[src/rtl/ep_seq_pkg.sv]
// Shared constants, FSM encoding and index-width helper for the endpoint command sequencer.
package ep_seq_pkg;

    localparam logic [1:0] CMD_WIRE = 2'b00;
    localparam logic [1:0] CMD_TRIG = 2'b01;
    localparam logic [1:0] CMD_WAIT = 2'b10;
    localparam logic [1:0] CMD_RSVD = 2'b11;

    typedef enum logic [2:0] {
        StIdle,
        StPre,
        StApply,
        StPost,
        StWait
    } seq_state_e;

    // Channel index width: enough for the larger channel set, never below one bit.
    function automatic int unsigned calc_idx_w(input int unsigned n_wire,
                                               input int unsigned n_trig);
        int unsigned n_max;
        n_max = (n_wire > n_trig) ? n_wire : n_trig;
        return (n_max <= 2) ? 1 : $clog2(n_max);
    endfunction

endpackage

[src/rtl/ep_cmd_fifo.sv]
// Show-ahead command queue; push while full is dropped, push and pop may share an edge.
module ep_cmd_fifo #(
    parameter int unsigned WIDTH = 8,
    parameter int unsigned DEPTH = 4
) (
    input  logic             clk,
    input  logic             reset,
    input  logic             push_i,
    input  logic [WIDTH-1:0] wdata_i,
    input  logic             pop_i,
    output logic [WIDTH-1:0] rdata_o,
    output logic             full_o,
    output logic             empty_o
);

    localparam int unsigned AW = $clog2(DEPTH);

    logic [WIDTH-1:0] mem_q [DEPTH];
    logic [AW:0]      wr_ptr_q, wr_ptr_d;
    logic [AW:0]      rd_ptr_q, rd_ptr_d;
    logic             push_ok, pop_ok;

    // Extra pointer bit distinguishes full from empty when the addresses match.
    assign full_o  = (wr_ptr_q[AW] != rd_ptr_q[AW]) && (wr_ptr_q[AW-1:0] == rd_ptr_q[AW-1:0]);
    assign empty_o = (wr_ptr_q == rd_ptr_q);
    assign push_ok = push_i && !full_o;
    assign pop_ok  = pop_i && !empty_o;
    assign rdata_o = mem_q[rd_ptr_q[AW-1:0]];

    always_comb begin
        wr_ptr_d = wr_ptr_q;
        rd_ptr_d = rd_ptr_q;
        if (push_ok) begin
            wr_ptr_d = wr_ptr_q + (AW+1)'(1);
        end
        if (pop_ok) begin
            rd_ptr_d = rd_ptr_q + (AW+1)'(1);
        end
    end

    always_ff @(posedge clk or posedge reset) begin
        if (reset) begin
            wr_ptr_q <= '0;
            rd_ptr_q <= '0;
        end else begin
            wr_ptr_q <= wr_ptr_d;
            rd_ptr_q <= rd_ptr_d;
        end
    end

    always_ff @(posedge clk) begin
        if (push_ok) begin
            mem_q[wr_ptr_q[AW-1:0]] <= wdata_i;
        end
    end

endmodule

[src/rtl/ep_cmd_sequencer.sv]
// Queued wire/trigger/wait command sequencer with settle and hold timing around each apply.
module ep_cmd_sequencer
    import ep_seq_pkg::*;
#(
    parameter int unsigned N_WIRE   = 6,
    parameter int unsigned N_TRIG   = 2,
    parameter int unsigned DATA_W   = 32,
    parameter int unsigned PRE_CYC  = 2,
    parameter int unsigned POST_CYC = 6,
    parameter int unsigned DEPTH    = 4,
    parameter int unsigned IDX_W    = calc_idx_w(N_WIRE, N_TRIG)
) (
    input  logic                     clk,
    input  logic                     reset,
    input  logic                     cmd_valid,
    output logic                     cmd_ready,
    input  logic [1:0]               cmd_type,
    input  logic [IDX_W-1:0]         cmd_idx,
    input  logic [DATA_W-1:0]        cmd_data,
    output logic [N_WIRE*DATA_W-1:0] wire_out,
    output logic [N_TRIG*DATA_W-1:0] trig_out,
    output logic                     busy,
    output logic                     done_pulse,
    output logic                     err_out,
    input  logic                     err_clr,
    output logic [15:0]              cmd_count
);

    localparam int unsigned CMD_W = 2 + IDX_W + DATA_W;
    localparam int unsigned CNT_W = (DATA_W > 32) ? DATA_W : 32;

    seq_state_e               state_q, state_d;
    logic [CMD_W-1:0]         cmd_q, cmd_d, cmd_sel, fifo_rdata;
    logic [CNT_W-1:0]         cnt_q, cnt_d;
    logic [N_WIRE*DATA_W-1:0] wire_q, wire_d;
    logic [N_TRIG*DATA_W-1:0] trig_q, trig_d;
    logic                     err_q, err_d;
    logic                     done_q, done_d;
    logic [15:0]              count_q, count_d;
    logic                     fifo_pop, fifo_full, fifo_empty;
    logic                     apply_en, post_en, a_bad;
    logic [1:0]               a_type;
    logic [IDX_W-1:0]         a_idx;
    logic [DATA_W-1:0]        a_data;

    ep_cmd_fifo #(
        .WIDTH (CMD_W),
        .DEPTH (DEPTH)
    ) u_fifo (
        .clk     (clk),
        .reset   (reset),
        .push_i  (cmd_valid),
        .wdata_i ({cmd_type, cmd_idx, cmd_data}),
        .pop_i   (fifo_pop),
        .rdata_o (fifo_rdata),
        .full_o  (fifo_full),
        .empty_o (fifo_empty)
    );

    // In IDLE the command being popped is the queue head, otherwise the latched one.
    assign cmd_sel                  = (state_q == StIdle) ? fifo_rdata : cmd_q;
    assign {a_type, a_idx, a_data}  = cmd_sel;

    assign a_bad = (a_type == CMD_RSVD)
                || ((a_type == CMD_WIRE) && (32'(a_idx) >= N_WIRE))
                || ((a_type == CMD_TRIG) && (32'(a_idx) >= N_TRIG));

    always_comb begin
        state_d  = state_q;
        cnt_d    = cnt_q;
        cmd_d    = cmd_q;
        fifo_pop = 1'b0;
        apply_en = 1'b0;
        post_en  = 1'b0;
        done_d   = 1'b0;
        case (state_q)
            StIdle: begin
                if (!fifo_empty) begin
                    fifo_pop = 1'b1;
                    cmd_d    = fifo_rdata;
                    if (PRE_CYC == 0) begin
                        state_d  = StApply;
                        apply_en = 1'b1;
                    end else begin
                        state_d = StPre;
                        cnt_d   = CNT_W'(PRE_CYC - 1);
                    end
                end
            end
            StPre: begin
                if (cnt_q == '0) begin
                    state_d  = StApply;
                    apply_en = 1'b1;
                end else begin
                    cnt_d = cnt_q - CNT_W'(1);
                end
            end
            StApply: begin
                if ((a_type == CMD_WAIT) && (a_data != '0)) begin
                    state_d = StWait;
                    cnt_d   = CNT_W'(a_data) - CNT_W'(1);
                end else begin
                    post_en = 1'b1;
                end
            end
            StWait: begin
                if (cnt_q == '0) begin
                    post_en = 1'b1;
                end else begin
                    cnt_d = cnt_q - CNT_W'(1);
                end
            end
            StPost: begin
                if (cnt_q == '0) begin
                    state_d = StIdle;
                    done_d  = 1'b1;
                end else begin
                    cnt_d = cnt_q - CNT_W'(1);
                end
            end
            default: state_d = StIdle;
        endcase
        if (post_en) begin
            if (POST_CYC == 0) begin
                state_d = StIdle;
                done_d  = 1'b1;
            end else begin
                state_d = StPost;
                cnt_d   = CNT_W'(POST_CYC - 1);
            end
        end
    end

    // Outputs are registered on the edge that enters APPLY, so they are live during APPLY.
    always_comb begin
        wire_d  = wire_q;
        trig_d  = '0;
        err_d   = err_q;
        count_d = count_q;
        if (apply_en && !a_bad) begin
            for (int k = 0; k < N_WIRE; k++) begin
                if ((a_type == CMD_WIRE) && (a_idx == IDX_W'(k))) begin
                    wire_d[k*DATA_W +: DATA_W] = a_data;
                end
            end
            for (int k = 0; k < N_TRIG; k++) begin
                if ((a_type == CMD_TRIG) && (a_idx == IDX_W'(k))) begin
                    trig_d[k*DATA_W +: DATA_W] = a_data;
                end
            end
        end
        if (err_clr) begin
            err_d = 1'b0;
        end
        if (apply_en && a_bad) begin
            err_d = 1'b1;
        end
        if (done_d) begin
            count_d = count_q + 16'd1;
        end
    end

    always_ff @(posedge clk or posedge reset) begin
        if (reset) begin
            state_q <= StIdle;
            cnt_q   <= '0;
            cmd_q   <= '0;
            wire_q  <= '0;
            trig_q  <= '0;
            err_q   <= 1'b0;
            done_q  <= 1'b0;
            count_q <= '0;
        end else begin
            state_q <= state_d;
            cnt_q   <= cnt_d;
            cmd_q   <= cmd_d;
            wire_q  <= wire_d;
            trig_q  <= trig_d;
            err_q   <= err_d;
            done_q  <= done_d;
            count_q <= count_d;
        end
    end

    assign cmd_ready  = !fifo_full;
    assign wire_out   = wire_q;
    assign trig_out   = trig_q;
    assign busy       = (state_q != StIdle) || !fifo_empty;
    assign done_pulse = done_q;
    assign err_out    = err_q;
    assign cmd_count  = count_q;

endmodule

[config.mk]
export PLATFORM = ihp-sg13g2
export DESIGN_NAME = ep_cmd_sequencer
export DESIGN_NICKNAME = d
export VERILOG_FILES = /design/src/rtl/ep_seq_pkg.sv /design/src/rtl/ep_cmd_fifo.sv /design/src/rtl/ep_cmd_sequencer.sv
export SDC_FILE = /design/constraint.sdc
export NUM_CORES = 1
export LEC_CHECK = 0
export ABC_AREA = 1
export BUFFER_PORTS_ARGS = -buffer_cell sg13g2_buf_4
export CAP_MARGIN = 40
export CORE_MARGIN = 20
export CORE_UTILIZATION = 45
export CTS_CLUSTER_DIAMETER = 30
export DETAILED_ROUTE_END_ITERATION = 7
export PLACE_DENSITY = 0.68
export SYNTH_ARGS = -nofsm -noshare
export SYNTH_HDL_FRONTEND = slang
export SYNTH_SLANG_ARGS = --single-unit
export TNS_END_PERCENT = 20
[constraint.sdc]
create_clock -name clk -period 7.47 [get_ports clk]
set_input_delay 0.3735 -clock clk [delete_from_list [all_inputs] [get_ports clk]]
set_output_delay 0.3735 -clock clk [all_outputs]
set_load 0.03 [all_outputs]
==> flow_summary_export.csv, run 1 <==
group,metric,value,unit
die,initial_core_util,0.458,
hold_path,hold_end,"err_out$_DFFE_PP0P_",
placed_design,gp_congestion,0.617,
global_routing,grt_max_degree,17,
cts,cts.clk_slew.worst_paths,0.02,ns
die,placementRows,76,
layout,multiInputGateArea,0.0118,mm^2
critical_path,reg2reg_depth,22,
global_routing,track_usage,0.107,
synthesis,synthMuxAreaShare,0,
global_routing,antenna_found_initial,0,
placed_design,io_buffer_count,316,
critical_path,rr_endpoint,"cnt_q[6]$_DFFE_PP0P_",
route,wl_per_cell,30.5,um
critical_path,worstPathArrival,3.72,ns
layout,mostFrequentLayoutCells,"dfrbpq_1, o21ai_1, buf_4",
die,die-area,0.110,mm^2
synthesis,ys_types,32,
route,postRouteWirelength,91300,um
layout,area_growth_syn_to_layout,40.2,%
layout,fin_nets,2957,
sta,setup_tns,0,ns
critical_path,path_common_cell,"buf_1",
route,dr.pass1.iters,5,
hold_path,worstHoldStart,"err_clr",
route,drcViolationCount,0,
route,num_vias,17600,
layout,final_cell_count_no_fill,2994,
cts,clock_latency,0.40,ns
synthesis,synth_comb_area_leader,"compound AO/OA/AOI/OAI gates",
critical_path,critPathCaptureType,"flip-flop",
critical_path,cpMaxStageDelayCell,"buf_1",
layout,nFillCells,3878,
sta,hold_violations,0,
die,design.core.area,0.0837,mm^2
critical_path,max_stage_delay,0.26,ns
cts,holdBufCountCts,0,
critical_path,reg2reg_slack,4.00,ns
critical_path,path_max_fanout,8,
sta,slew_headroom,0.834,
placed_design,dp_slack,4.10,ns
die,die_h,332,um
synthesis,avgSynthCellArea,17.8,um^2
hold_path,min_path_cells,2,
critical_path,startpoint_type,"flip-flop",
sta,slew_violations,0,
global_routing,grt_overflow,0,
cts,cts_tree,"done",
synthesis,yosys.area_share.simple,0.143,
power,leakagePower,2380,nW
sta,setup_viol,0,
cts,cts_setup_buffers,0,
critical_path,r2r_start,"u_fifo.rd_ptr_q[1]$_DFFE_PP0P_",
power,ir_drop,5.96,mV
cts,cts-buffers-inserted,175,
critical_path,path_delay_family,"buffers and inverters",
synthesis,yosysSeqAreaShare,0.639,
placed_design,dp_cells,2739,
sta,clock_skew,0.0176,ns
sta,post-route-min-period,3.47,ns
die,die_x,332,um
outcome,violations,"max-fanout violations",
cts,cts_max_path_buffers,4,
sta,fanout_violations,1,
synthesis,synth-xor-area-share,0.0102,
route,drtIter0Drc,965,
critical_path,cp_cell_sequence,"inv_1 > buf_1 > buf_1 > buf_1 > buf_1 > buf_1 > buf_1 > o21ai_1 > a21oi_1 > a221oi_1 > a21o_1 > nand4_1 > nor4_1 > a21o_1 > nand2_1 > nand2_1 > nor2_1 > nand2_1 > inv_1 > buf_1 > o21ai_1 > o21ai_1",
synthesis,syn_area,0.0383,mm^2
layout,antenna_cells,0,
power,power_density,228,mW/mm^2
cts,clkSinkCount,500,
hold_path,hold_class,"input pin to flip-flop",
cts,root_buffer,"buf_16",
layout,drive_gt1_frac,0.189,
sta,tightest_slew,0.415,ns
sta,setup_ws,4.00,ns
critical_path,critPathBufInv,9,
placed_design,dp_hpwl,68300,um
route,viasPerCell,5.89,
sta,finalCritPeriodShare,0.465,
run,max_cap_viol_count,0,
cts,postCtsResizedCells,0,
die,num_io_pins,317,
global_routing,grt_pass1_vias,18000,
global_routing,grt_pass1_wl,137000,um
cts,cts_max_level,5,
layout,layout_commonest_cell,"dfrbpq_1",
synthesis,synth_compound_area_frac,0.154,
die,n_tap_cell,0,
synthesis,synth-main-ff-cell,"dfrbpq_1",
critical_path,crit_type,"flip-flop to flip-flop",
synthesis,ys_warn_count,1,
layout,final_util,0.642,
critical_path,worstPathRequired,7.71,ns
power,power.total,12.3,mW
synthesis,netlist_instances,2152,
sta,max_freq,288,MHz
outcome,status,"finished with violations",
route,ant_nets,0,
sta,rsz0062_at_grt,"false",
layout,seq_area,0.0245,mm^2
synthesis,synth_seq_cells,500,
final cells by class:
class / instances / share of cell area
clock buffers: 194 / 0.158
clock inverters: 61 / 0.00797
inverters: 150 / 0.0153
multi-input cells: 1341 / 0.219
flip-flops and latches: 500 / 0.456
tie cells: 148 / 0.0200
repair buffers: 600 / 0.124
routing by layer:
layer | share of wire | GRT usage | wire length, um | vias to the layer above
Metal2 | 0.49 | 0.242 | 45000 | 8320
Metal5 | 0.00027 | 0 | 25 | -
Metal3 | 0.49 | 0.188 | 44700 | 274
Metal4 | 0.017 | 0.000690 | 1530 | 2
Metal1 | - | - | - | 9051
registers in the layout (all words and copies together), names as in the netlist:
name,flops
u_fifo.rd_ptr_q,3
err_out,1
trig_out,64
u_fifo.wr_ptr_q,3
u_fifo.mem_q,148
done_pulse,1
cnt_q,32
cmd_q,37
wire_out,192
cmd_count,16
state_q,3
how the worst max path moves through the flow:
stage	start	endpoint	cells past startpoint
2_1_floorplan	reset	cmd_count[0]$_DFFE_PP0P_	1
3_3_place_gp	state_q[2]$_DFFE_PP0P_	cnt_q[30]$_DFFE_PP0P_	19
3_5_place_dp	u_fifo.rd_ptr_q[1]$_DFFE_PP0P_	cnt_q[7]$_DFFE_PP0P_	23
4_1_cts	u_fifo.rd_ptr_q[1]$_DFFE_PP0P_	cnt_q[6]$_DFFE_PP0P_	22
5_1_grt	u_fifo.rd_ptr_q[1]$_DFFE_PP0P_	cnt_q[7]$_DFFE_PP0P_	23
6_report	u_fifo.rd_ptr_q[1]$_DFFE_PP0P_	cnt_q[6]$_DFFE_PP0P_	22
where the power goes:
part	switching, mW	internal [mW]	total, mW
Clock	1.25	3.66	4.91
Sequential	0.246	4.55	4.79
Combinational	1.82	0.749	2.57
Total	3.31	8.96	12.3
cells in the mapped netlist, types with 2 or more instances:
cell	number	share of area
a21o_1	32	0.011
a21oi_1	222	0.053
a221oi_1	32	0.012
a22oi_1	7	0.0020
and2_1	5	0.0012
buf_1	156	0.030
dfrbpq_1	500	0.64
inv_1	148	0.021
inv_2	2	0.00038
nand2_1	287	0.054
nand2_2	6	0.0017
nand2b_1	3	0.00071
nand3_1	17	0.0040
nand3b_1	5	0.0017
nand4_1	18	0.0051
nor2_1	249	0.047
nor2_2	2	0.00057
nor2b_1	17	0.0040
nor3_1	70	0.017
nor3_2	5	0.0021
nor4_1	10	0.0028
o21ai_1	324	0.077
xnor2_1	20	0.0076
xor2_1	7	0.0027
stage by stage:
step                cell area (um^2)  hold WS (ns)
floorplan                      39400         0.266
global placement               44800         0.274
detailed placement             44800         0.278
CTS                            53700        0.0771
global route                   53700        0.0674
finish                         53700         0.133
kinds of logic (layout without fill, tap and decap cells):
kind of cell	Yosys count	count (layout)
xor gates and xnor gates	27	27
other	1	148
AOI/OAI and AO/OA	617	617
buffers and inverters	310	1005
DFF	500	500
and+or+nand+nor	697	697
Note: power is estimated with default switching activity, not from simulation.
==> run 2: changes to the inputs <==
ABC_AREA = 0   (was 1)
PLACE_DENSITY = 0.67   (was 0.68)
clock period = 3.3 ns   (was 7.47 ns; I/O delays follow)
==> flow_summary_export.csv, run 2 <==
group,metric,value,unit
sta,finalCritPeriodShare,0.797,
critical_path,reg2reg_slack,0.67,ns
global_routing,track_usage,0.102,
global_routing,grt_pass1_wl,137000,um
synthesis,netlist_instances,1937,
route,ant_nets,0,
sta,slew_headroom,0.691,
sta,setup_viol,0,
die,die_h,343,um
critical_path,worstPathArrival,2.89,ns
layout,area_growth_syn_to_layout,34.3,%
sta,rsz0062_at_grt,"false",
route,num_vias,16700,
synthesis,yosysTopAreaCell,"dfrbpq_1",
route,metal4_length,2390,um
sta,setup_tns,0,ns
sta,clock_skew,0.0166,ns
route,postRouteWirelength,93200,um
synthesis,yosysSeqAreaShare,0.593,
route,wl_per_cell,34.4,um
sta,slew_violations,0,
sta,tightest_slew,0.776,ns
sta,setup_ws,0.669,ns
synthesis,synth-main-ff-cell,"dfrbpq_1",
route,metal3_length,44800,um
critical_path,critPathCaptureType,"flip-flop",
critical_path,crit_type,"flip-flop to flip-flop",
sta,post-route-min-period,2.63,ns
outcome,violations,"max-fanout violations",
synthesis,syn_area,0.0413,mm^2
route,drcViolationCount,0,
cts,cts_max_level,5,
die,num_io_pins,317,
layout,layout_commonest_cell,"dfrbpq_1",
route,dr.pass1.iters,5,
cts,cts_max_path_buffers,4,
layout,drive_gt1_frac,0.215,
outcome,status,"finished with violations",
power,ir_drop,6.18,mV
route,wirelength_metal2,46000,um
route,drtIter0Drc,749,
layout,final_cell_count_no_fill,2710,
layout,mostFrequentLayoutCells,"dfrbpq_1, buf_4, o21ai_1",
synthesis,ys_types,39,
critical_path,reg2reg_depth,8,
layout,nFillCells,4137,
global_routing,grt_pass1_vias,17500,
critical_path,startpoint_type,"flip-flop",
synthesis,synth.top_cell.area_share,0.593,
placed_design,gp_congestion,0.543,
synthesis,avgSynthCellArea,21.3,um^2
die,design.core.area,0.0903,mm^2
power,power_density,494,mW/mm^2
sta,max_freq,380,MHz
cts,clkSinkCount,500,
critical_path,path_delay_family,"simple AND/OR/NAND/NOR gates",
die,n_tap_cell,0,
critical_path,worstPathRequired,3.55,ns
cts,root_buffer,"buf_16",
global_routing,grt_overflow,0,
global_routing,grt_max_degree,17,
cts,cts-buffers-inserted,175,
cts,cts.clk_slew.worst_paths,0.02,ns
die,die-area,0.118,mm^2
placed_design,io_buffer_count,316,
synthesis,synth_area_leaders,"dfrbpq_1, mux2_1, o21ai_1",
synthesis,synth_seq_cells,500,
power,power.total,27.4,mW
critical_path,cp_num_cells,8,
global_routing,antenna_found_initial,0,
layout,fin_nets,2671,
run,max_cap_viol_count,0,
cts,postCtsResizedCells,0,
cts,clock_latency,0.39,ns
synthesis,ys_warn_count,1,
synthesis,yosysMostFrequentCell,"dfrbpq_1",
sta,fanout_violations,1,
route,viasPerCell,6.16,
sta,hold_violations,0,
critical_path,path_max_fanout,8,
cts,cts_tree,"done",
hold_path,hold_class,"input pin to asynchronous set/reset pin",
critical_path,cpMaxStageDelayCell,"nand3_1",
placed_design,dp_hpwl,70300,um
die,initial_core_util,0.458,
die,die_x,343,um
sta,hold_ws,0.157,ns
die,placementRows,79,
placed_design,dp_slack,0.606,ns
placed_design,dp_cells,2414,
layout,antenna_cells,0,
critical_path,critPathBufInv,1,
power,leakagePower,2750,nW
layout,largest_reg_flops,192,
synthesis,synthTopCellsByCount,"dfrbpq_1, o21ai_1, nand2_1",
critical_path,cp_cell_sequence,"nor4_1 > nand3_1 > nor4_2 > nand3_1 > nor4_2 > nand3_1 > buf_1 > nor2_1",
critical_path,path_common_cell,"nand3_1",
critical_path,max_stage_delay,0.62,ns
run 2: path summary, 6_finish.rpt:
path | start | endpoint
worst max register to register | cnt_q[24]$_DFFE_PP0P_ | trig_out[33]$_DFF_PP0_
worst max-delay path | cnt_q[24]$_DFFE_PP0P_ | trig_out[33]$_DFF_PP0_
worst min-delay path | reset | wire_out[116]$_DFFE_PP0P_
worst min register to register | u_fifo.wr_ptr_q[2]$_DFFE_PP0P_ | u_fifo.wr_ptr_q[2]$_DFFE_PP0P_
min in group clk | u_fifo.wr_ptr_q[2]$_DFFE_PP0P_ | u_fifo.wr_ptr_q[2]$_DFFE_PP0P_
max in group asynchronous | reset | trig_out[41]$_DFF_PP0_
run 2: cell type report:
class                           instances  area (um^2)  share of cell area
Clock buffer                          194         8430               0.152
Clock inverter                         63          443             0.00798
Inverter                               15         87.1             0.00157
Multi-Input combinational cell       1211        14000               0.253
Sequential cell                       500        24500               0.441
Tie cell                              148         1070              0.0194
Timing Repair Buffer                  579         6930               0.125
run 2: report_power, final:
group | total, mW | internal [mW] | switching (mW)
combinational | 5.18 | 2.35 | 2.83
clock | 11.1 | 8.24 | 2.82
sequential | 11.2 | 10.3 | 0.883
total | 27.4 | 20.9 | 6.53
run 2: stage by stage:
stage               area, um^2  utilization
CTS                      55500        0.615
global route             55500        0.615
finish                   55500        0.615
floorplan                42400            -
detailed placement       46000        0.509
global placement         46000        0.509
run 2: cell families after synthesis:
| family | count (synthesis) | synth area share |
|---|---|---|
| compound gates | 352 | 0.0786 |
| buf+inv | 225 | 0.0671 |
| other cells | 1 | 0.000176 |
| flops | 500 | 0.593 |
| simple gates | 559 | 0.114 |
| xor+xnor | 54 | 0.0190 |
| mux | 246 | 0.128 |
run 2: timing repair:
item	4_1_cts	5_1_grt
hold buffers	39	0
endpoints found under the hold margin	150	0
setup buffers	0	0
run 2: worst min-delay path: cells and delay by family:
| kind | cells | cell delay, ns |
|---|---|---|
| buffers and inverters | 3 | 0.26 |
run 2: metal layers:
metal	up-vias	part of all wire	global-route usage
Metal3	327	0.48	0.175
Metal4	6	0.026	0.00209
Metal2	7903	0.49	0.235
Metal1	8445	-	-
Metal5	-	0.00094	0
==> run 3: changes to the inputs <==
ABC_AREA = 1   (was 0)
PLACE_DENSITY = 0.68   (was 0.67)
clock period = 2.7 ns   (was 3.3 ns; I/O delays follow)
==> flow_summary_export.csv, run 3 (synthesis results as in run 1) <==
group,metric,value,unit
outcome,status,"finished with violations",
outcome,violations,"max-fanout violations, negative setup slack",
critical_path,worstPathRequired,2.95,ns
layout,antenna_cells,0,
sta,finalCritPeriodShare,1.02,
critical_path,cpMaxStageDelayCell,"dfrbpq_2",
global_routing,antenna_found_initial,0,
sta,slew_headroom,0.843,
critical_path,path_delay_family,"buffers and inverters",
cts,cts.clk_slew.worst_paths,0.02,ns
route,metal3_length,45800,um
cts,clock_latency,0.39,ns
route,dr.pass1.iters,5,
critical_path,worstSetupStartpoint,"u_fifo.rd_ptr_q[1]$_DFFE_PP0P_",
route,ant_nets,0,
cts,cts-buffers-inserted,171,
critical_path,r2r_start,"u_fifo.rd_ptr_q[1]$_DFFE_PP0P_",
critical_path,reg2reg_slack,-0.05,ns
critical_path,critPathCaptureType,"flip-flop",
layout,largest_reg_flops,192,
sta,setup_viol,1,
sta,slew_violations,0,
global_routing,track_usage,0.109,
placed_design,placed_area,0.0454,mm^2
sta,hold_violations,0,
die,n_tap_cell,0,
die,die-area,0.110,mm^2
placed_design,gp_congestion,0.621,
route,metal4_length,2740,um
sta,tightest_slew,0.393,ns
critical_path,crit_type,"flip-flop to flip-flop",
cts,root_buffer,"buf_16",
layout,mostFrequentLayoutCells,"dfrbpq_1, o21ai_1, buf_4",
sta,hold_ws,0.0197,ns
critical_path,reg2reg_depth,30,
critical_path,worstPathArrival,3.00,ns
sta,max_freq,364,MHz
placed_design,dp_cells,2787,
die,die_x,332,um
critical_path,critPathBufInv,26,
global_routing,grt_max_degree,17,
cts,cts_max_level,5,
layout,fin_nets,3070,
die,num_io_pins,317,
critical_path,startpoint_type,"flip-flop",
layout,final_util,0.656,
sta,setup_ws,-0.0455,ns
route,drcViolationCount,0,
power,ir_drop,17.1,mV
critical_path,rr_endpoint,"cmd_q[21]$_DFFE_PP0P_",
layout,design_area,0.0549,mm^2
layout,layout_commonest_cell,"dfrbpq_1",
critical_path,path_common_cell,"buf_1",
hold_path,hold_class,"input pin to flip-flop",
route,num_vias,18500,
run,max_cap_viol_count,0,
placed_design,dp_slack,0.0725,ns
layout,final_cell_count_no_fill,3106,
layout,area_growth_syn_to_layout,43.4,%
sta,setup_tns,-0.0455,ns
power,leakagePower,2340,nW
sta,post-route-min-period,2.75,ns
sta,clock_skew,0.0133,ns
die,design.core.area,0.0837,mm^2
layout,drive_gt1_frac,0.204,
critical_path,endpoint,"cmd_q[21]$_DFFE_PP0P_",
global_routing,grt_pass1_wl,141000,um
critical_path,path_max_fanout,8,
route,wl_per_cell,30.6,um
route,route.top_layer_used,"Metal5",
sta,fanout_violations,1,
die,placementRows,76,
route,viasPerCell,5.97,
layout,nFillCells,3790,
critical_path,cp_num_cells,30,
die,initial_core_util,0.458,
critical_path,max_stage_delay,0.20,ns
route,drtIter0Drc,893,
power,power_density,626,mW/mm^2
cts,clkSinkCount,500,
route,wirelength_metal2,46500,um
global_routing,grt_pass1_vias,18600,
global_routing,grt_overflow,0,
cts,cts_tree,"done",
cts,cts_max_path_buffers,4,
route,postRouteWirelength,95100,um
placed_design,io_buffer_count,316,
die,die_h,332,um
placed_design,dp_hpwl,70600,um
power,power.total,34.4,mW
[run 3: layout make-up]
type | instances | area [um^2] | area share
clock buffer | 191 | 8380 | 0.153
clock inverter | 59 | 394 | 0.00717
inverter | 150 | 829 | 0.0151
multi-input combinational | 1341 | 11800 | 0.215
sequential | 500 | 24500 | 0.446
tie | 148 | 1070 | 0.0195
timing repair buffer | 717 | 7970 | 0.145
[run 3: worst reg2reg max path: cells and delay by family, from the launching register on]
| kind | cells | stage delay (ns) |
|---|---|---|
| buffers and inverters | 26 | 2.04 |
| AO/OA/AOI/OAI | 4 | 0.35 |
| flip-flops | 1 | 0.20 |
[run 3: power by group]
part | switching, mW | internal, mW
clock | 3.40 | 10.0
sequential | 0.743 | 12.6
combinational | 5.26 | 2.41
total | 9.40 | 25.0
[run 3: worst min-delay path by stage]
stage	from	end	slack, ns	cells past startpoint
5_1_grt	cmd_valid	u_fifo.wr_ptr_q[0]$_DFFE_PP0P_	0.007	3
6_report	cmd_data[3]	u_fifo.mem_q[2][3]$_DFFE_PP_	0.02	3
2_1_floorplan	err_clr	err_out$_DFFE_PP0P_	0.22	1
4_1_cts	cmd_idx[2]	u_fifo.mem_q[0][34]$_DFFE_PP_	0.0004	3
3_5_place_dp	cmd_count[15]$_DFFE_PP0P_	cmd_count[15]$_DFFE_PP0P_	0.27	1
3_3_place_gp	cmd_count[15]$_DFFE_PP0P_	cmd_count[15]$_DFFE_PP0P_	0.27	1
[run 3: timing repair]
action | CTS | global route
endpoints found under the hold margin | 65 | 0
endpoints found under the setup margin | 0 | 152
setup buffers | 0 | 46
hold buffers | 23 | 0
gates resized for setup | 0 | 26
[run 3: metal layers]
layer	vias to the layer above	GRT usage
Metal4	13	0.000613
Metal1	9287	-
Metal2	8795	0.251
Metal5	-	0
Metal3	433	0.192
